===== src/rtl/intr_ctrl.sv =====
// Interrupt controller: edge/level capture into pending bits, software mask,
// fixed priority (channel 0 highest), and a non-nesting ACK/RETI handshake.
module intr_ctrl #(
    parameter int                N_CH      = 8,
    parameter int                ID_W      = 3,
    parameter logic [N_CH-1:0]   EDGE_MASK = {N_CH{1'b1}}
) (
    input  logic              I_CLK,
    input  logic              I_RST,
    input  logic [N_CH-1:0]   I_SRC,
    input  logic              I_MASK_WE,
    input  logic [N_CH-1:0]   I_MASK_IN,
    input  logic [N_CH-1:0]   I_SW_CLR,
    input  logic              I_ACK,
    input  logic              I_RETI,
    output logic              I_OUT,
    output logic [ID_W-1:0]   I_ID,
    output logic [N_CH-1:0]   I_PEND,
    output logic [N_CH-1:0]   I_MASK
);

    typedef enum logic {
        IDLE    = 1'b0,
        SERVICE = 1'b1
    } state_t;

    state_t            state_q, state_d;
    logic [N_CH-1:0]   pend_q, pend_d;
    logic [N_CH-1:0]   mask_q, mask_d;
    logic [N_CH-1:0]   prev_q, prev_d;
    logic [ID_W-1:0]   svc_id_q, svc_id_d;

    logic [N_CH-1:0]   ev_s;
    logic [N_CH-1:0]   active_s;
    logic [N_CH-1:0]   ack_clr_s;
    logic [ID_W-1:0]   sel_s;
    logic              out_s;
    logic [ID_W-1:0]   id_s;

    // Event detection and lowest-index priority select over enabled pending bits.
    always_comb begin
        ev_s     = (EDGE_MASK & I_SRC & ~prev_q) | (~EDGE_MASK & I_SRC);
        active_s = pend_q & mask_q;
        sel_s    = '0;
        // Scan downwards so the lowest set index is the last one written.
        for (int i = N_CH - 1; i >= 0; i--) begin
            if (active_s[i]) begin
                sel_s = ID_W'(i);
            end else begin
                sel_s = sel_s;
            end
        end
    end

    // Handshake FSM: request/ID outputs and the ACK-driven pending clear.
    always_comb begin
        state_d   = state_q;
        svc_id_d  = svc_id_q;
        ack_clr_s = '0;
        out_s     = 1'b0;
        id_s      = '0;
        case (state_q)
            IDLE: begin
                out_s = |active_s;
                id_s  = sel_s;
                if (I_ACK && out_s) begin
                    ack_clr_s[sel_s] = 1'b1;
                    svc_id_d         = sel_s;
                    state_d          = SERVICE;
                end else begin
                    state_d = IDLE;
                end
            end
            SERVICE: begin
                id_s = svc_id_q;
                if (I_RETI) begin
                    state_d = IDLE;
                end else begin
                    state_d = SERVICE;
                end
            end
            default: begin
                state_d = IDLE;
            end
        endcase
    end

    // Next values for pending (set wins over clear), mask and source history.
    always_comb begin
        pend_d = ev_s | (pend_q & ~(I_SW_CLR | ack_clr_s));
        prev_d = I_SRC;
        if (I_MASK_WE) begin
            mask_d = I_MASK_IN;
        end else begin
            mask_d = mask_q;
        end
    end

    // State registers with synchronous reset.
    always_ff @(posedge I_CLK) begin
        if (I_RST) begin
            state_q  <= IDLE;
            pend_q   <= '0;
            mask_q   <= '0;
            prev_q   <= '0;
            svc_id_q <= '0;
        end else begin
            state_q  <= state_d;
            pend_q   <= pend_d;
            mask_q   <= mask_d;
            prev_q   <= prev_d;
            svc_id_q <= svc_id_d;
        end
    end

    assign I_OUT  = out_s;
    assign I_ID   = id_s;
    assign I_PEND = pend_q;
    assign I_MASK = mask_q;

endmodule


===== config.mk =====
export PLATFORM = ihp-sg13g2
export DESIGN_NAME = intr_ctrl
export DESIGN_NICKNAME = d
export VERILOG_FILES = /design/src/rtl/intr_ctrl.sv
export SDC_FILE = /design/constraint.sdc
export NUM_CORES = 1
export LEC_CHECK = 0
export ABC_AREA = 1
export BUFFER_PORTS_ARGS = -buffer_cell sg13g2_buf_2
export CORE_AREA = 18 18 88 105
export DETAILED_ROUTE_END_ITERATION = 10
export DIE_AREA = 0 0 106 123
export GPL_TIMING_DRIVEN = 0
export PLACE_DENSITY = 0.72
export SLEW_MARGIN = 20
export SYNTH_ARGS = -nofsm -noshare
export SYNTH_HDL_FRONTEND = slang
export SYNTH_SLANG_ARGS = --single-unit

===== constraint.sdc =====
create_clock -name I_CLK -period 1.22 [get_ports I_CLK]
set_input_delay 0.122 -clock I_CLK [delete_from_list [all_inputs] [get_ports I_CLK]]
set_output_delay 0.122 -clock I_CLK [all_outputs]
set_load 0.03 [all_outputs]

Yosys cells after proc, flatten, opt, wreduce, memory -nomap -nowiden

Index checks and enable logic that the tools add are counted.

Register bits after elaboration: 28
Latch bits: 0
Memory bits (writable): 0
ROM bits: 0
Input port bits: 29
Output and inout port bits: 20
Logic and storage cells: 36
Memories: 0

Add/subtract/negate cells: 0
Multipliers: 0
Div/mod/pow operators: 0
Order comparisons: 2
Equal/unequal tests: 0
Shifts and indexed selects: 0
Multiplexer cells: 17
Bitwise gates (word level): 8
Reductions and logical operators: 4

Operator list:

| kind                                                                          | count |
|---|---|
| 8-bit bitwise AND                                                             | 3 |
| 3-bit 2-to-1 mux                                                              | 8 |
| 8-bit 2-to-1 mux                                                              | 2 |
| 8-bit NOT                                                                     | 2 |
| 8-bit OR                                                                      | 2 |
| 8-bit OR reduction                                                            | 1 |
| 3-bit one-hot mux with 2 select lines                                         | 1 |
| 3-bit by 4-bit less-than comparator with 1-bit output (second input constant) | 1 |
| 1-bit 2-to-1 mux                                                              | 4 |
| 1-bit demux with 3-bit select                                                 | 1 |
| 3-bit by 1-bit >= comparator with 1-bit output (second input constant)        | 1 |
| 1-bit logical AND                                                             | 2 |
| 1-bit one-hot mux with 2 select lines                                         | 1 |
| 2-bit AND reduction                                                           | 1 |
| 1-bit NOT                                                                     | 1 |

Logic depth before layout (Yosys ltp)

Gate-level depths: netlist (run 1).

Depth after elaboration: 19
Mapped depth: 12
Gate-level depth less buffers: 12

Worst setup path after synthesis (run 1)

Ideal clock, no wire load.

Path kind: register to output
Start: register pend_q[7] (netlist: I_PEND[7])
End: output port I_ID[0]
Arrival time: 0.957 ns
Required time: 1.098 ns
Setup slack: 0.141 ns
Cell stages (with the launch flop): 11
Path buffers: 0
Path through: dfrbpq_1 nand2_1 inv_1 nand2_1 nand2_1 nand2_1 nand2_1 nand2_1 nand2_2 nand2_2 a21oi_1

Word-level cells in the longest chain between the ends: 10

Ends and longest elaborated chain:

| item                                  | RTL line | text |
|---|---|---|
| start: declaration                    | 28       | `logic [N_CH-1:0] pend_q, pend_d;` |
| start signal: assignment              | 109      | `pend_q <= pend_d;` |
| 8-bit bitwise AND                     | 43       | `active_s = pend_q & mask_q;` |
| 3-bit 2-to-1 mux (8 in a row)         | 47       | `if (active_s[i]) begin` |
| 3-bit one-hot mux with 2 select lines | 62       | `case (state_q)` |
| end: declaration                      | 17       | `output logic [ID_W-1:0] I_ID,` |

Every way passes these cells.

Worst setup path in the final report (run 1)

Start: register mask_q[0] (netlist: I_MASK[0])
End: output port I_ID[2]

Word-level cells in the longest chain between the ends: 3

Ends and longest elaborated chain:

| item                                  | RTL line | text |
|---|---|---|
| start: declaration                    | 29       | `logic [N_CH-1:0] mask_q, mask_d;` |
| start signal: assignment              | 110      | `mask_q <= mask_d;` |
| 8-bit bitwise AND                     | 43       |  |
| 3-bit 2-to-1 mux                      | 47       |  |
| 3-bit one-hot mux with 2 select lines | 62       |  |

Every way passes these cells.

==> out/metrics.csv, run 1 <==
metric,value,unit
outcome,"finished, final reports clean",
antenna_found_initial,0,
clock_sink_count,28,
cp_data_arrival_time,1.03,ns
grt_usage,5.770,%
hold_depth,3,
io_buffers,46,
drt-pass1-iter-count,4,
setup.worst_path.start,I_MASK[0]$_SDFFE_PP0P_,
yosys_warnings,1,
rsz0062_at_grt,yes,
fin_ws,0.06638,ns
clock_skew,0.003162,ns
drt-vias-per-instance,4.590,
die_y,123,um
drt-initial-drc-count,60,
clock-root-buffer,buf_4,
overflow,0,
power.density,580.9,nW/um2
cts_tree,built,
clk_path_buf_depth,2,
hold_path.class,input port to flip-flop,
drtAntennaViolNets,0,
drv_fanout,0,
fin_crit_sh,94.56,%
synth.top_cells.by_area,"dfrbpq_1 54%, nand2_1 10%, inv_1 5.3%",
drive_gt1_share,31.20,%
rr_worst_depth,9,
setup_viol,0,
path_max_fanout,5,
num_io_pins,49,
fmax,866.8,MHz
cts-htree-levels,2,
grt_max_degree,9,
grt_pass1_vias,1266,
slowest_stage,dfrbpq_2,
clk_pin_slew,0.05,ns
postLayoutCoreUtil,59.03,%
nWellTaps,0,
gp_congestion,0.4909,
grt_pass1_wl,8013,um
maxSlewHeadroom,92.15,%
dr_total_vias,1221,
synth_area_leader_cell,dfrbpq_1,
r2r_start,I_MASK[0]$_SDFFE_PP0P_,
nNetsFinal,297,
cpPeakStageDelay,0.20,ns
cp.required,1.10,ns
slew_violations,0,
power_leakage,160.4,nW
drc,0,
total_power,1.985,mW
setup_tns,0,ns
syn_inst,172,
path_cells,nand2_2 -> nand2_2 -> nor2_2 -> nand3_1 -> inv_1 -> a21o_1 -> buf_8,
synth.avg_cell_area,14.80,um2
synthesis.area,2546,um2
post-place-ws,0.1322,ns
r2r_slack,0.14,ns
yosysTopAreaCellShare,53.88,%
diodes,0,
clk_latency,0.20,ns
die_area,13040,um2
synthToLayoutAreaGrowth,34.21,%
cap_violations,0,
endpoint,I_ID[2],
final-hold-violation-count,0,
synth_cell_type_count,19,
period_minus_slack,1.154,ns
start_util,43.98,%
whs,0.08510,ns
coreArea,5788,um2
crit_type,flip-flop to primary output,
ys_ff_latch,28,
synth-seq-area-share,53.88,%
numCtsBuffers,5,
crit_path_start_kind,flip-flop,
crit_path_frequent_cell,nand2_2,
die_w,106,um
end_kind,primary output,
ir_worst_vdd,10210,uV
worst_pin_slew,0.1968,ns
std_cell_rows,22,
ctsHoldBuffers,0,
wl,5200,um
route.detailed.wl_per_inst,19.55,um
reg2reg_to,I_PEND[7]$_SDFF_PP0_,
dp_hpwl,4367,um
-- power by group --
part / total (mW) / switching, mW / internal (mW)
Clock: 0.337 / 0.185 / 0.152
Sequential: 1.34 / 0.0274 / 1.31
Combinational: 0.307 / 0.181 / 0.127
-- worst max-delay path, delay by kind of cell (launching register included) --
kind,cells,cell delay [ns]
flops,1,0.20
buf+inv,2,0.16
simple gates,4,0.38
compound gates,1,0.10
-- what timing repair did --
action / 4_1_cts / 5_1_grt
setup buffers: 2 / 10
endpoints found under the hold margin: 0 / 0
gates resized for setup: 3 / 16
endpoints found under the setup margin: 2 / 6
pin swaps: 1 / 5
-- flip-flops by register name, indices dropped and copies added (netlist names) --
signal,cells
I_MASK,8
I_PEND,8
svc_id_q,3
state_q,1
prev_q,8
-- per-stage QoR --
step,instance area (um2),std cells
after floorplan,2742,199
after global placement,3159,245
after detailed placement,3188,249
after CTS,3284,256
after global routing,3417,266
final,3417,266
-- cells in the mapped netlist, drive strengths merged --
| master | n |
|---|---|
| nor2b | 8 |
| nor4 | 1 |
| nor3 | 9 |
| nand2b | 9 |
| nand2 | 47 |
| dfrbpq | 28 |
| buf | 4 |
| nand3 | 6 |
| nand4 | 1 |
| a21oi | 15 |
| inv | 27 |
| tiehi | 1 |
| a21o | 1 |
| nor2 | 5 |
| o21ai | 10 |
-- worst min-delay path by stage --
stage | start | endpoint | slack (ns)
2_1_floorplan | I_MASK_IN[4] | I_MASK[4]$_SDFFE_PP0P_ | 0.22
3_3_place_gp | I_SRC[0] | prev_q[0]$_SDFF_PP0_ | 0.29
3_5_place_dp | I_MASK_IN[4] | I_MASK[4]$_SDFFE_PP0P_ | 0.29
4_1_cts | I_MASK_IN[4] | I_MASK[4]$_SDFFE_PP0P_ | 0.08
5_1_grt | I_SRC[2] | prev_q[2]$_SDFF_PP0_ | 0.07
6_report | I_MASK_IN[4] | I_MASK[4]$_SDFFE_PP0P_ | 0.09
-- layout make-up --
| class | instances | area [um2] |
|---|---|---|
| plain buffers | 4 | 29.03 |
| clock buffers | 5 | 72.58 |
| fillers | 346 | 2371 |
| inverters | 27 | 150.6 |
| multi-input cells | 112 | 1011 |
| flip-flops and latches | 28 | 1388 |
| tie cells | 28 | 203.2 |
| repair buffers | 62 | 562.5 |
-- layer usage --
layer / up-vias / routed length, um / global-route usage (%)
Metal2: 482 / 3260 / 16.61
Metal4: 0 / 101 / 0
Metal3: 14 / 1838 / 7.393
Metal5: - / 0 / 0
Metal1: 725 / - / -
-- cell usage in the layout, fill, tap and decap left out, types with 2 or more instances in the layout --
cell type,synthesis,layout
nor2_1,2,2
nand2_1,36,31
dfrbpq_2,0,9
nand2b_1,9,9
nor2_2,3,3
dfrbpq_1,28,19
nor3_1,8,8
inv_1,25,25
nand2_2,11,16
o21ai_1,10,10
buf_8,0,2
inv_2,2,2
buf_2,0,44
tiehi,1,28
nor2b_1,8,8
nand3_1,6,6
buf_1,4,20
a21oi_1,15,14
buf_4,0,5
-- cells by family (layout without fill, tap and decap cells) --
logic type | after synthesis | after routing | share of synthesized area, %
other cells | 1 | 28 | 0.2851
buf+inv | 31 | 98 | 7.056
flops | 28 | 28 | 53.88
compound gates | 26 | 26 | 9.408
simple gates | 86 | 86 | 29.37
(Power assumes the default switching activity.)
==> run 2, diff against run 1 <==
--- a/config.mk
+++ b/config.mk
@@ -7,11 +7,11 @@
 export LEC_CHECK = 0
 export ABC_AREA = 1
 export BUFFER_PORTS_ARGS = -buffer_cell sg13g2_buf_2
-export CORE_AREA = 18 18 88 105
+export CORE_AREA = 18 18 84 100
 export DETAILED_ROUTE_END_ITERATION = 10
-export DIE_AREA = 0 0 106 123
+export DIE_AREA = 0 0 102 118
 export GPL_TIMING_DRIVEN = 0
-export PLACE_DENSITY = 0.72
+export PLACE_DENSITY = 0.79
 export SLEW_MARGIN = 20
 export SYNTH_ARGS = -nofsm -noshare
 export SYNTH_HDL_FRONTEND = slang
==> constraint.sdc (replaced) <==
create_clock -name I_CLK -period 1.22 [get_ports I_CLK]
set_input_delay 0.122 -clock I_CLK [delete_from_list [all_inputs] [get_ports I_CLK]]
set_output_delay 0.122 -clock I_CLK [all_outputs]
set_load 0.1 [all_outputs]
==> run 2 against run 1 <==
  * Core utilization up 7.3 points
  * Critical endpoint is now I_ID[0]
  * Global-route usage up 0.38 points
  * Count of clock-buffer cells in the layout up 2
  * Register-to-register slack worse by 0.02 ns
  * Largest power group unchanged
  * Clock skew up 0.0034 ns
  * Sequential share of layout area down 0.14 points
  * Flip-flop and latch count unchanged
  * Via count up 6.3%
==> out/metrics.csv, run 2 (synthesis results as in run 1) <==
metric,value,unit
final_common_cell,buf_2,
clock_skew,0.006589,ns
hold_depth,2,
clock-root-buffer,buf_4,
route.detailed.wl_per_inst,20.06,um
die_y,118,um
grt_pass1_vias,1270,
nFillCells,286,
fin_ws,0.05219,ns
dr_total_vias,1298,
wl,5357,um
io_buffers,46,
overflow,0,
clk_latency,0.19,ns
postLayoutCoreUtil,66.28,%
gp_congestion,0.5021,
end_kind,primary output,
path_max_fanout,3,
dp_hpwl,4212,um
dpl_cell_area,3239,um2
rr_worst_depth,13,
power_leakage,127.3,nW
nWellTaps,0,
cap_violations,0,
post-place-ws,0.1102,ns
drive_gt1_share,35.58,%
antenna_found_initial,0,
final_cell_mix,"43 x buf_2, 30 x nand2_1, 28 x tiehi, 24 x inv_1, 21 x buf_1",
drt-vias-per-instance,4.861,
grt_usage,6.145,%
slew_violations,0,
die_w,102,um
std_cell_rows,21,
drc,0,
outcome,"finished, final reports clean",
power.density,626.3,nW/um2
hold_path.class,input port to flip-flop,
setup_viol,0,
diodes,0,
grt_max_degree,9,
numCtsBuffers,5,
fin_crit_sh,95.72,%
coreArea,5220,um2
r2r_start,I_PEND[6]$_SDFF_PP0_,
r2r_slack,0.12,ns
cp_data_arrival_time,1.05,ns
setup_tns,0,ns
fmax,856.3,MHz
hold_start,I_SRC[1],
maxSlewHeadroom,91.11,%
crit_type,flip-flop to primary output,
synthToLayoutAreaGrowth,35.92,%
clock_sink_count,28,
ir_worst_vdd,6101,uV
drt-pass1-iter-count,4,
cts_tree,built,
period_minus_slack,1.168,ns
min_to,prev_q[1]$_SDFF_PP0_,
ctsHoldBuffers,0,
cts-htree-levels,2,
reg2reg_to,I_PEND[4]$_SDFF_PP0_,
num_io_pins,49,
drv_fanout,0,
worst_pin_slew,0.2230,ns
clk_pin_slew,0.05,ns
clk_path_buf_depth,2,
grt_pass1_wl,7956,um
cp.required,1.10,ns
nNetsFinal,296,
drt-initial-drc-count,108,
die_area,12040,um2
drtAntennaViolNets,0,
final_area,3460,um2
final-hold-violation-count,0,
crit_path_start_kind,flip-flop,
start_util,48.77,%
==> run 2: cell count changes in the layout (fill, tap and decap cells not counted), sizes merged <==
cell and delta:
buf +1
==> run 2: power by group <==
| group | switching (mW) | internal [mW] |
|---|---|---|
| Combinational | 0.326 | 0.134 |
| Sequential | 0.0291 | 1.32 |
| Clock | 0.190 | 0.170 |
| Total | 0.546 | 1.62 |
==> run 2: area by class of cell <==
cell class	count	area (um2)	area share, %
Sequential cell	28	1401	40.48
Inverter	27	152.4	4.405
Buffer	4	29.03	0.8390
Multi-Input combinational cell	112	1027	29.68
Clock buffer	7	87.09	2.517
Tie cell	28	203.2	5.873
Timing Repair Buffer	61	560.7	16.20
==> run 2: stage by stage <==
| stage | std cells | hold WS (ns) | power (mW) |
|---|---|---|---|
| 2_1_floorplan | 199 | 0.2217 | 1.680 |
| 3_3_place_gp | 245 | 0.2887 | 1.777 |
| 3_5_place_dp | 249 | 0.2908 | 1.787 |
| 4_1_cts | 258 | 0.08364 | 2.160 |
| 5_1_grt | 267 | 0.07227 | 2.244 |
| 6_report | 267 | 0.08608 | 2.167 |
==> run 2: critical path, stage by stage (launching register included) <==
cell and delay [ns]:
dfrbpq_2 0.21, nand2_2 0.07, inv_2 0.04, nand2_2 0.04, nand2_1 0.03, nand2_1 0.07
nand2_2 0.04, nand2_2 0.05, nand2_2 0.05, nand2_2 0.07, a21oi_2 0.08, buf_8 0.12
==> run 2: worst max path at each step <==
stage	start	endpoint
floorplan	I_PEND[7]$_SDFF_PP0_	I_ID[0]
global placement	I_PEND[7]$_SDFF_PP0_	I_ID[0]
detailed placement	I_PEND[7]$_SDFF_PP0_	I_ID[0]
CTS	I_PEND[6]$_SDFF_PP0_	I_ID[2]
global route	I_MASK[7]$_SDFFE_PP0P_	I_ID[0]
finish	I_MASK[7]$_SDFFE_PP0P_	I_ID[0]
==> run 2: metal layers <==
metal | vias up | global-route usage [%] | wire length, um
Metal5 | - | 0 | 0
Metal3 | 27 | 8.294 | 1965
Metal1 | 723 | - | -
Metal4 | 0 | 0 | 169
Metal2 | 548 | 17.65 | 3222
==> run 2: repair_timing <==
| action | CTS | global route |
|---|---|---|
| setup buffers | 2 | 9 |
| resized for setup | 4 | 7 |
| setup endpoints to repair | 2 | 3 |
| pin swaps | 2 | 7 |
==> run 3, diff against run 2 <==
--- a/config.mk
+++ b/config.mk
@@ -7,11 +7,11 @@
 export LEC_CHECK = 0
 export ABC_AREA = 1
 export BUFFER_PORTS_ARGS = -buffer_cell sg13g2_buf_2
-export CORE_AREA = 18 18 84 100
+export CORE_AREA = 18 18 90 93
 export DETAILED_ROUTE_END_ITERATION = 10
-export DIE_AREA = 0 0 102 118
+export DIE_AREA = 0 0 108 111
 export GPL_TIMING_DRIVEN = 0
-export PLACE_DENSITY = 0.79
+export PLACE_DENSITY = 0.8
 export SLEW_MARGIN = 20
 export SYNTH_ARGS = -nofsm -noshare
 export SYNTH_HDL_FRONTEND = slang
==> run 3 against run 2 <==
  * Worst hold slack got worse by 0.0089 ns
  * Power up 1.4%
  * Core utilization is 2.2 points higher
  * Global-route usage is 0.20 points higher
  * Worst setup slack worse by 0.0040 ns
  * Clock power rose by 5.5%
  * Cell area rose by 1.7%
  * Sequential power about the same
  * Largest power group unchanged
  * Register-to-register slack got worse by 0.05 ns
  * Final cell count increased by 1.5%
  * Highest routed layer unchanged
==> out/metrics.csv, run 3 (synthesis results as in run 1) <==
metric,value,unit
clk_latency,0.21,ns
final_cell_mix,"43 x buf_2, 28 x tiehi, 25 x nand2_1, 25 x buf_1, 23 x inv_1",
multi_input_area,1045,um2
cp.required,1.10,ns
final_common_cell,buf_2,
overflow,0,
p_int,1.637,mW
drtAntennaViolNets,0,
final-hold-violation-count,0,
antenna_found_initial,0,
power_leakage,119.5,nW
wl_metal2,3100,um
dr_total_vias,1289,
maxSlewHeadroom,91.11,%
io_buffers,46,
pwr-share-seq,61.3,%
path_cells,nand2_2 -> inv_2 -> nand2_2 -> nand2_2 -> nand2_2 -> nand2_2 -> nand2_2 -> nand2_2 -> nand2_2 -> a21oi_2 -> buf_8,
std_cell_rows,19,
nWellTaps,0,
slowest_stage,dfrbpq_2,
period_minus_slack,1.172,ns
fmax,853.4,MHz
post-place-ws,0.07013,ns
cap_violations,0,
cts-htree-levels,2,
drc,0,
nNetsFinal,299,
cp_data_arrival_time,1.05,ns
clk_pin_slew,0.05,ns
synthToLayoutAreaGrowth,38.20,%
dp_hpwl,4293,um
die_y,111,um
fin_ws,0.04820,ns
drt-vias-per-instance,4.756,
drv_fanout,0,
whs,0.07715,ns
route.detailed.wl_per_inst,19.94,um
share_comb_of_total_power,21.4,%
clock_sink_count,28,
hold_path.class,input port to flip-flop,
path_max_fanout,5,
route.metal3.wl,2106,um
cpPeakStageDelay,0.21,ns
die_area,11990,um2
grt_usage,6.343,%
gp_congestion,0.4926,
power.share.switching,25.50,%
numCtsBuffers,5,
num_io_pins,49,
rsz0062_at_grt,yes,
drt-initial-drc-count,95,
clk_path_buf_depth,2,
grt_pass1_vias,1242,
crit_path_start_kind,flip-flop,
worst_pin_slew,0.2228,ns
cts_tree,built,
metal4WireLength,198,um
nFillCells,266,
ctsHoldBuffers,0,
die_w,108,um
end_kind,primary output,
start_util,49.56,%
drive_gt1_share,37.27,%
grt_max_degree,9,
ir_worst_vdd,7436,uV
outcome,"finished, final reports clean",
crit_type,flip-flop to primary output,
final-seq-area,1401,um2
clockPowerShare,17.4,%
wl,5404,um
slew_violations,0,
setup_viol,0,
coreArea,5137,um2
power.density,624.6,nW/um2
diodes,0,
fin_crit_sh,96.05,%
clock_skew,0.006655,ns
drt-pass1-iter-count,4,
clock-root-buffer,buf_4,
p_sw,560.3,uW
grt_pass1_wl,7999,um
crit_path_frequent_cell,nand2_2,
run 3: cell count changes in the layout (fill, tap and decap cells not counted):
cell     change
inv_2        +1
nand2_2      +5
nand2_1      -5
inv_1        -1
buf_4        -1
buf_8        +1
buf_1        +4
run 3: power by group through the flow:
stage	logic, mW	clock network [mW]	registers (mW)
after floorplan	0.199	0	1.48
after global placement	0.414	0	1.36
after detailed placement	0.424	0	1.36
after CTS	0.446	0.390	1.35
after global routing	0.499	0.435	1.35
final	0.470	0.381	1.35
run 3: final cells by class:
type | instances | share of cell area (%)
flip-flops and latches | 28 | 39.81
inverters | 27 | 4.384
plain buffers | 4 | 0.8252
tie cells | 28 | 5.776
repair buffers | 64 | 16.81
multi-input cells | 112 | 29.71
clock buffers | 8 | 2.682
run 3: metal layers:
metal / vias to the layer above / share of wire [%] / GRT usage (%)
Metal5: - / 0 / 0
Metal4: 0 / 3.7 / 0
Metal3: 36 / 39 / 8.358
Metal2: 524 / 57 / 18.60
Metal1: 729 / - / -
run 3: repair_timing:
action,4_1_cts,5_1_grt
resized for setup,6,12
cloned,0,0
setup buffers,2,12
pin swaps,2,5
endpoints found under the setup margin,3,4
run 3: worst paths after layout:
| check | from | end | cells past startpoint | slack, ns |
|---|---|---|---|---|
| worst max register to register | I_MASK[0]$_SDFFE_PP0P_ | I_PEND[1]$_SDFF_PP0_ | 10 | 0.07 |
| worst min register to register | prev_q[7]$_SDFF_PP0_ | I_PEND[7]$_SDFF_PP0_ | 2 | 0.31 |
| worst min-delay path | I_RST | prev_q[2]$_SDFF_PP0_ | 2 | 0.08 |
| worst max-delay path | I_MASK[7]$_SDFFE_PP0P_ | I_ID[0] | 11 | 0.05 |
run 3: metrics by stage:
stage / std cells / area, um2 / util (%) / setup TNS [ns] / power, mW
CTS: 259 / 3386 / 65.91 / 0 / 2.182
global route: 271 / 3518 / 68.49 / -0.08910 / 2.283
floorplan: 199 / 2792 / - / -0.05956 / 1.680
global placement: 245 / 3210 / 62.49 / 0 / 1.776
finish: 271 / 3518 / 68.49 / 0 / 2.198
detailed placement: 249 / 3239 / 63.05 / 0 / 1.788
run 3: worst max-delay path: cells and delay by family (launching register included):
kind,cells,cell delay (ns)
AND/OR/NAND/NOR,8,0.39
flip-flops,1,0.21
buffers and inverters,2,0.15
AO/OA/AOI/OAI,1,0.08
